`src/rtl/alu_pkg.sv`:
```
// Shared op indices, FSM encoding and default latency
// for the ALU sequencer.
package alu_pkg;

   localparam int LAT_DEF = 3;

   localparam logic [3:0] OP_SUM  = 4'd0;
   localparam logic [3:0] OP_DIFF = 4'd1;
   localparam logic [3:0] OP_NOT  = 4'd2;
   localparam logic [3:0] OP_NAND = 4'd3;
   localparam logic [3:0] OP_NOR  = 4'd4;
   localparam logic [3:0] OP_AND  = 4'd5;
   localparam logic [3:0] OP_XOR  = 4'd6;
   localparam logic [3:0] OP_OR   = 4'd7;
   localparam logic [3:0] OP_XNOR = 4'd8;
   localparam logic [3:0] OP_LAST = OP_XNOR;

   localparam logic [1:0] S_IDLE    = 2'd0;
   localparam logic [1:0] S_ISSUE   = 2'd1;
   localparam logic [1:0] S_WAIT    = 2'd2;
   localparam logic [1:0] S_CAPTURE = 2'd3;

endpackage

```
`src/rtl/alu_op_decode.sv`:
```
// Binary op index to one-hot ALU select;
// out-of-range indices select nothing.
module alu_op_decode
   import alu_pkg::*;
(
   input  logic [3:0]  idx,
   output logic [15:0] onehot
);

   always_comb begin
      onehot = '0;
      if (idx <= OP_LAST) onehot[idx] = 1'b1;
   end

endmodule

```
`src/rtl/alu_sequencer.sv`:
```
// Issues single ops or a full nine-op sweep to an external
// fixed-latency ALU and captures its results.
module alu_sequencer
   import alu_pkg::*;
#(
   parameter int LAT = LAT_DEF
)
(
   input  logic        clk,
   input  logic        reset,
   input  logic        start,
   input  logic        sweep,
   input  logic [3:0]  op_sel,
   input  logic [7:0]  a_in,
   input  logic [7:0]  b_in,
   input  logic        alu_neg,
   input  logic [3:0]  alu_r1,
   input  logic [3:0]  alu_r2,
   output logic [7:0]  alu_a,
   output logic [7:0]  alu_b,
   output logic [15:0] alu_op,
   output logic        busy,
   output logic        done,
   output logic [7:0]  result,
   output logic        neg,
   output logic        last,
   output logic        err
);

   localparam int CW     = $clog2(LAT) + 1;
   localparam int WAIT_N = (LAT > 1) ? LAT - 2 : 0;

   logic [1:0]    state;
   logic [3:0]    idx;
   logic [3:0]    nxt_idx;
   logic          sweep_q;
   logic          bad_q;
   logic          bad_sel;
   logic [CW-1:0] cnt;
   logic [15:0]   dec_op;

   assign busy    = (state != S_IDLE);
   assign bad_sel = !sweep && (op_sel > OP_LAST);

   // One decoder serves both the first issue and sweep advances
   always_comb begin
      nxt_idx = idx + 4'd1;
      if (state == S_IDLE) nxt_idx = sweep ? OP_SUM : op_sel;
   end

   alu_op_decode u_dec (
      .idx    (nxt_idx),
      .onehot (dec_op)
   );

   always_ff @(posedge clk) begin
      if (reset) begin
         state   <= S_IDLE;
         idx     <= '0;
         sweep_q <= 1'b0;
         bad_q   <= 1'b0;
         cnt     <= '0;
         alu_a   <= '0;
         alu_b   <= '0;
         alu_op  <= '0;
         done    <= 1'b0;
         result  <= '0;
         neg     <= 1'b0;
         last    <= 1'b0;
         err     <= 1'b0;
      end else begin
         done <= 1'b0;
         last <= 1'b0;
         err  <= 1'b0;
         case (state)
            S_IDLE: begin
               if (start) begin
                  alu_a   <= a_in;
                  alu_b   <= b_in;
                  sweep_q <= sweep;
                  bad_q   <= bad_sel;
                  idx     <= bad_sel ? OP_SUM : nxt_idx;
                  alu_op  <= dec_op;
                  state   <= bad_sel ? S_CAPTURE : S_ISSUE;
               end
            end
            S_ISSUE: begin
               cnt <= CW'(WAIT_N);
               if (LAT > 1) state <= S_WAIT;
               else         state <= S_CAPTURE;
            end
            S_WAIT: begin
               if (cnt == '0) state <= S_CAPTURE;
               else           cnt   <= cnt - 1'b1;
            end
            S_CAPTURE: begin
               done   <= 1'b1;
               err    <= bad_q;
               result <= bad_q ? 8'h00 : {alu_r1, alu_r2};
               neg    <= bad_q ? 1'b0 : alu_neg;
               if (sweep_q && idx != OP_LAST) begin
                  idx    <= nxt_idx;
                  alu_op <= dec_op;
                  state  <= S_ISSUE;
               end else begin
                  last   <= 1'b1;
                  alu_op <= '0;
                  bad_q  <= 1'b0;
                  state  <= S_IDLE;
               end
            end
            default: state <= S_IDLE;
         endcase
      end
   end

endmodule
```
`config.mk`:
```
export PLATFORM = ihp-sg13g2
export DESIGN_NAME = alu_sequencer
export DESIGN_NICKNAME = d
export VERILOG_FILES = /design/src/rtl/alu_pkg.sv /design/src/rtl/alu_op_decode.sv /design/src/rtl/alu_sequencer.sv
export SDC_FILE = /design/constraint.sdc
export NUM_CORES = 1
export LEC_CHECK = 0
export CORE_MARGIN = 20
export CORE_UTILIZATION = 40
export DETAILED_ROUTE_END_ITERATION = 16
export DONT_BUFFER_PORTS = 1
export PLACE_DENSITY = 0.66
export SYNTH_ARGS = -nofsm -noshare
export SYNTH_HDL_FRONTEND = slang
export SYNTH_SLANG_ARGS = --single-unit
```
`constraint.sdc`:
```
create_clock -name clk -period 0.98 [get_ports clk]
set_input_delay 0.245 -clock clk [delete_from_list [all_inputs] [get_ports clk]]
set_output_delay 0.245 -clock clk [all_outputs]
set_load 0.1 [all_outputs]
```
==> results.json, run 1 <==
{
  "n_tap_cell": 0,
  "min-delay-start": "reset",
  "slew_headroom_pct": 90.49,
  "viasPerCell": 5.003,
  "worst_setup_path_end_kind": "flop",
  "fmax_mhz": 1007,
  "gp_congestion": 0.5175,
  "postRouteAntennaNets": 0,
  "synth_cell_types": 30,
  "failed_checks": "setup timing",
  "clock_path_buffers": 2,
  "ys_ff_latch": 48,
  "synthTopCellsByArea": "dfrbpq_1 (57%), nand2_1 (9.7%), a21oi_1 (6.2%)",
  "drive_gt1_share_pct": 26.72,
  "worstMarginPinSlew_ps": 238.4,
  "grt_pass1_vias": 1922,
  "hold_viol": 0,
  "timing.final.crit_share_pct": 101.3,
  "finalClockSkew_ps": 6.394,
  "die_area_sq_um": 19960,
  "synth.top_cells.by_count": "nand2_1 (55), dfrbpq_1 (48), a21oi_1 (28)",
  "rows": 26,
  "clock_latency_ps": 230,
  "grt_max_degree": 30,
  "drv_fanout": 0,
  "cts_root_buf": "buf_4",
  "drt-total-wl_microns": 8098,
  "r2r_start": "idx[3]",
  "io_buffer_count": 0,
  "layout_setup_ws_ps": -12.60,
  "crit_chain": "nor2b_2 -> a21o_1 -> o21ai_1 -> buf_2 -> buf_1 -> nand3b_1 -> o21ai_1",
  "fill_cells": 569,
  "maxCapViolCount": 0,
  "syn_inst": 249,
  "path_class": "flop to flop",
  "cp_common_cell": "o21ai_1",
  "hp-class": "input port to flop",
  "area_delta_synth_final_pct": 33.29,
  "cts_made_buffers": 9,
  "ys_warn_count": 1,
  "cellPowerDensity_nw_per_um2": 825.9,
  "cts_sinks": 48,
  "synth_ff_type": "dfrbpq_1",
  "synth_top_area_cell": "dfrbpq_1",
  "p_leak_nw": 303.3,
  "dr.pass1.iters": 4,
  "syn_avg_cell_area_sq_um": 16.48,
  "clkTransAtPathRegs_ps": 50,
  "die_h_microns": 141.3,
  "postCtsHoldBufs": 0,
  "initial_core_util_pct": 41.43,
  "critPathMaxFanout": 4,
  "dp_hpwl_microns": 6246,
  "synth_area_sq_um": 4104,
  "yosysMostFrequentCell": "nand2_1",
  "slew_viol_final": 0,
  "vdd_drop_max_mv": 8.189,
  "grt_pass1_wl_microns": 12240,
  "startpoint": "idx[3]",
  "cp.arrival_ps": 1100,
  "core_sq_um": 9907,
  "drc": 0,
  "antenna_cells": 0,
  "placed_cells": 350,
  "setup_viol": 6,
  "h-tree-depth": 3,
  "antenna_found_initial": 0,
  "ys_seq_area_share_pct": 57.30,
  "grtUsageTotal_pct": 5.579,
  "start_kind": "flop",
  "worst_path_largest_cell_delay_ps": 180,
  "vias": 1891,
  "ios": 78,
  "die_w_microns": 141.3,
  "worst-path-buf-inv": 2,
  "status": "finished, violations left",
  "yosysTopAreaCellShare_pct": 57.30,
  "crit_path_top_delay_cell": "dfrbpq_1",
  "cts_tree": "built",
  "final.setup.tns_ps": -37.87,
  "rsz0062_at_grt": "true",
  "crit_required_ps": 1080,
  "avgRoutedWirePerCell_microns": 21.42,
  "dr.first_iter.drc_count": 71,
  "nNetsFinal": 407,
  "layoutNonFillerInstCount": 378,
  "layout_min_cycle_time_ps": 992.6,
  "critPathTopFamily": "compound AO/OA/AOI/OAI gates",
  "grt_remaining_overflow": 0
}
## worst reg2reg max path: cells and delay by family (launching register included)
kind / cells / stage delay, ps
buf+inv: 2 / 190
flops: 1 / 180
compound gates: 3 / 300
simple gates: 2 / 200
## power by group
group          switching (W)  internal, W  total, W
Sequential         0.0000358      0.00278   0.00281
Combinational       0.000588     0.000282  0.000870
Clock               0.000430     0.000406  0.000836
Total                0.00105      0.00346   0.00452
## area by class of cell
class / instances / area (sq um) / share of cell area, %
Tie cell: 55 / 399.2 / 7.297
Sequential cell: 48 / 2361 / 43.15
Multi-Input combinational cell: 167 / 1606 / 29.35
Timing Repair Buffer: 79 / 841.9 / 15.39
Inverter: 14 / 88.91 / 1.625
Clock buffer: 15 / 174.2 / 3.184
## metal layers
layer / vias up / wire, microns / GRT usage [%]
Metal5: - / 0 / 0
Metal1: 1060 / - / -
Metal2: 801 / 4510 / 14.48
Metal3: 30 / 3443 / 8.580
Metal4: 0 / 143 / 0
## registers in the layout, indices dropped and copies added (netlist names)
register / flops
state: 2
alu_b: 8
bad_q: 1
cnt: 3
alu_op: 9
neg: 1
idx: 4
sweep_q: 1
err: 1
alu_a: 8
done: 1
last: 1
result: 8
## cells by family (layout without fill, tap and decap cells)
family / Yosys count / count (layout) / synth area share [%]
other: 2 / 55 / 0.3537
and+or+nand+nor: 104 / 104 / 21.05
muxes: 2 / 2 / 0.9285
xor gates and xnor gates: 3 / 3 / 1.061
DFF: 48 / 48 / 57.30
AOI/OAI and AO/OA: 58 / 58 / 13.70
buffers and inverters: 32 / 108 / 5.615
## final timing paths
kind	endpoint	slack, ps	cells after the start
setup / recovery	alu_op[5]	-10	7
hold / removal	sweep_q	70	1
setup reg to reg	alu_op[5]	-10	7
hold reg to reg	alu_op[1]	290	2
## cells in the final DEF, fill, tap and decap left out, types with 2 or more instances in the layout
master / count
nor3_1: 4
dfrbpq_2: 5
buf_1: 25
nand2_2: 10
dfrbpq_1: 43
or3_1: 2
tiehi: 48
buf_8: 7
buf_2: 48
a21o_1: 4
a21oi_1: 21
and2_1: 3
nor2_1: 12
nor2b_1: 4
nor4_1: 2
nand3b_1: 5
a21oi_2: 7
tielo: 7
nand3_1: 3
xnor2_1: 3
a22oi_1: 12
buf_4: 13
nor3_2: 2
o21ai_1: 14
nand2b_1: 4
and2_2: 2
inv_1: 13
nor2_2: 2
nand2_1: 45
## through the flow
stage | hold slack (ps) | setup WS (ps) | utilization [%] | total power (W) | instance area [sq um]
global route | 63.21 | -104.2 | 55.22 | 0.004692 | 5470
CTS | 70.09 | -23.68 | 52.99 | 0.004489 | 5249
global placement | 273.4 | -56.33 | 49.78 | 0.003576 | 4932
detailed placement | 275.1 | -76.10 | 49.78 | 0.003585 | 4932
floorplan | 272.1 | 0.1884 | - | 0.003443 | 4514
finish | 65.89 | -12.60 | 55.22 | 0.004518 | 5470
## what timing repair did
item                       in CTS  in global routing
setup endpoints to repair      27                 39
pin swaps                      10                 12
setup buffers                   7                  6
gates resized for setup        15                 33
Power figures use the tool's default switching activity.
==> run 2, diff against run 1 <==
--- a/config.mk
+++ b/config.mk
@@ -12,2 +12,3 @@
 export PLACE_DENSITY = 0.66
+export SKIP_CTS_REPAIR_TIMING = 1
 export SYNTH_ARGS = -nofsm -noshare
==> constraint.sdc (replaced) <==
create_clock -name clk -period 0.98 [get_ports clk]
set_input_delay 0 -clock clk [delete_from_list [all_inputs] [get_ports clk]]
set_output_delay 0 -clock clk [all_outputs]
set_load 0.1 [all_outputs]
==> run 2 against run 1 <==
Cell area decreased by 1.9%. The flow finishes with violations (hold timing, setup timing). Flip-flop and latch count did not move. Clock skew about the same. Clock power increased by 1%. Via count grew 1.8%. Fmax is 0.66% lower. Combinational power decreased by 7.8%. Setup slack got worse by 6.6 ps. Clock-buffer cell count rose by 1. Core utilization is 1.0 points lower.
==> results.json, run 2 (synthesis gave the netlist of run 1 again) <==
{
  "cp.arrival_ps": 1110,
  "largest_register_ff_count": 9,
  "worst_path_largest_cell_delay_ps": 180,
  "grt_util_metal4_pct": 0,
  "layout_min_cycle_time_ps": 999.2,
  "failed_checks": "hold timing, setup timing",
  "wirelength_metal2_microns": 4255,
  "io_buffer_count": 0,
  "nNetsFinal": 408,
  "metal2_usage_pct": 13.67,
  "cts_made_buffers": 9,
  "drt-total-wl_microns": 7944,
  "grt_max_degree": 30,
  "path_class": "flop to flop",
  "layout_setup_ws_ps": -19.18,
  "hold_viol": 26,
  "status": "finished, violations left",
  "clock_latency_ps": 230,
  "rsz0062_at_grt": "true",
  "ios": 78,
  "cellPowerDensity_nw_per_um2": 831.8,
  "die_h_microns": 141.3,
  "worst_setup_path_end_kind": "flop",
  "viasPerCell": 5.066,
  "hp-class": "input port to flop",
  "final_common_cell": "buf_1",
  "crit_path_top_delay_cell": "dfrbpq_1",
  "vias": 1925,
  "critPathTopFamily": "compound AO/OA/AOI/OAI gates",
  "crit_chain": "nor2b_2 -> a21o_1 -> o21ai_1 -> nand3b_1 -> buf_4 -> o21ai_1",
  "n_tap_cell": 0,
  "area_delta_synth_final_pct": 30.81,
  "grt_remaining_overflow": 0,
  "maxCapViolCount": 0,
  "cts_sinks": 48,
  "worst-path-buf-inv": 1,
  "layout_common_cells": "buf_1 (57), nand2_1 (51), tiehi (48)",
  "drive_gt1_share_pct": 12.89,
  "p_leak_nw": 305.0,
  "finalClockSkew_ps": 6.281,
  "use_metal3_pct": 8.634,
  "setup_viol": 4,
  "top_register": "alu_op",
  "grtUsageTotal_pct": 5.421,
  "drv_fanout": 0,
  "gp_congestion": 0.5174,
  "grt_most_used_layer": "Metal2",
  "wl_metal3_microns": 3499,
  "slew_viol_final": 0,
  "clock_path_buffers": 2,
  "crit_required_ps": 1090,
  "antenna_cells": 0,
  "core_sq_um": 9907,
  "die_w_microns": 141.3,
  "vdd_drop_max_mv": 8.036,
  "cp_common_cell": "o21ai_1",
  "grt_pass1_vias": 1912,
  "cts_tree": "built",
  "wl_metal4_microns": 189,
  "clkTransAtPathRegs_ps": 50,
  "critPathMaxFanout": 4,
  "initial_core_util_pct": 41.43,
  "grt_pass1_wl_microns": 11790,
  "holdWs_ps": -177.5,
  "timing.final.crit_share_pct": 102.0,
  "dr.first_iter.drc_count": 88,
  "dp_hpwl_microns": 6159,
  "antenna_found_initial": 0,
  "avgRoutedWirePerCell_microns": 20.91,
  "power_w": 0.004466,
  "worstMarginPinSlew_ps": 432.8,
  "rows": 26,
  "dr.pass1.iters": 4,
  "die_area_sq_um": 19960,
  "h-tree-depth": 3,
  "start_kind": "flop",
  "drc": 0,
  "cts_root_buf": "buf_4",
  "slew_headroom_pct": 82.74,
  "fmax_mhz": 1001,
  "fin_util_pct": 54.19,
  "postRouteAntennaNets": 0
}
run 2: changes by cell type in the layout (fill, tap and decap cells not counted), sizes merged:
cell	before	now
dlygate4sd3	0	10
buf	94	86
run 2: cell type report:
| class | instances | area [sq um] |
|---|---|---|
| Multi-Input combinational cell | 167 | 1546 |
| Timing Repair Buffer | 80 | 792.9 |
| Sequential cell | 48 | 2361 |
| Inverter | 14 | 88.91 |
| Clock buffer | 16 | 181.4 |
| Fill cell | 579 | 4538 |
| Tie cell | 55 | 399.2 |
run 2: report_power, final:
part / internal [W] / switching [W]
logic: 0.000235 / 0.000567
registers: 0.00278 / 0.0000422
clock network: 0.000418 / 0.000427
run 2: final timing paths:
path	startpoint	depth (start not counted)	slack, ps	endpoint
min reg2reg	alu_op[3]	2	280	alu_op[3]
min	reset	1	-180	idx[2]
max reg2reg	idx[3]	6	-20	alu_op[4]
max	idx[3]	6	-20	alu_op[4]
run 2: stage by stage:
step	setup TNS, ps	instance area [sq um]	std cells	setup WS (ps)
after floorplan	0	4514	302	0.1884
after global placement	-213.6	4848	347	-56.51
after detailed placement	-780.9	4848	347	-90.46
after CTS	-1139	5030	363	-105.9
after global routing	-720.0	5369	380	-100.1
final	-65.49	5369	380	-19.18
run 2: layer usage:
metal / part of all wire [%] / vias up
Metal5: 0 / -
Metal4: 2.4 / 0
Metal3: 44 / 41
Metal2: 54 / 822
Metal1: - / 1062
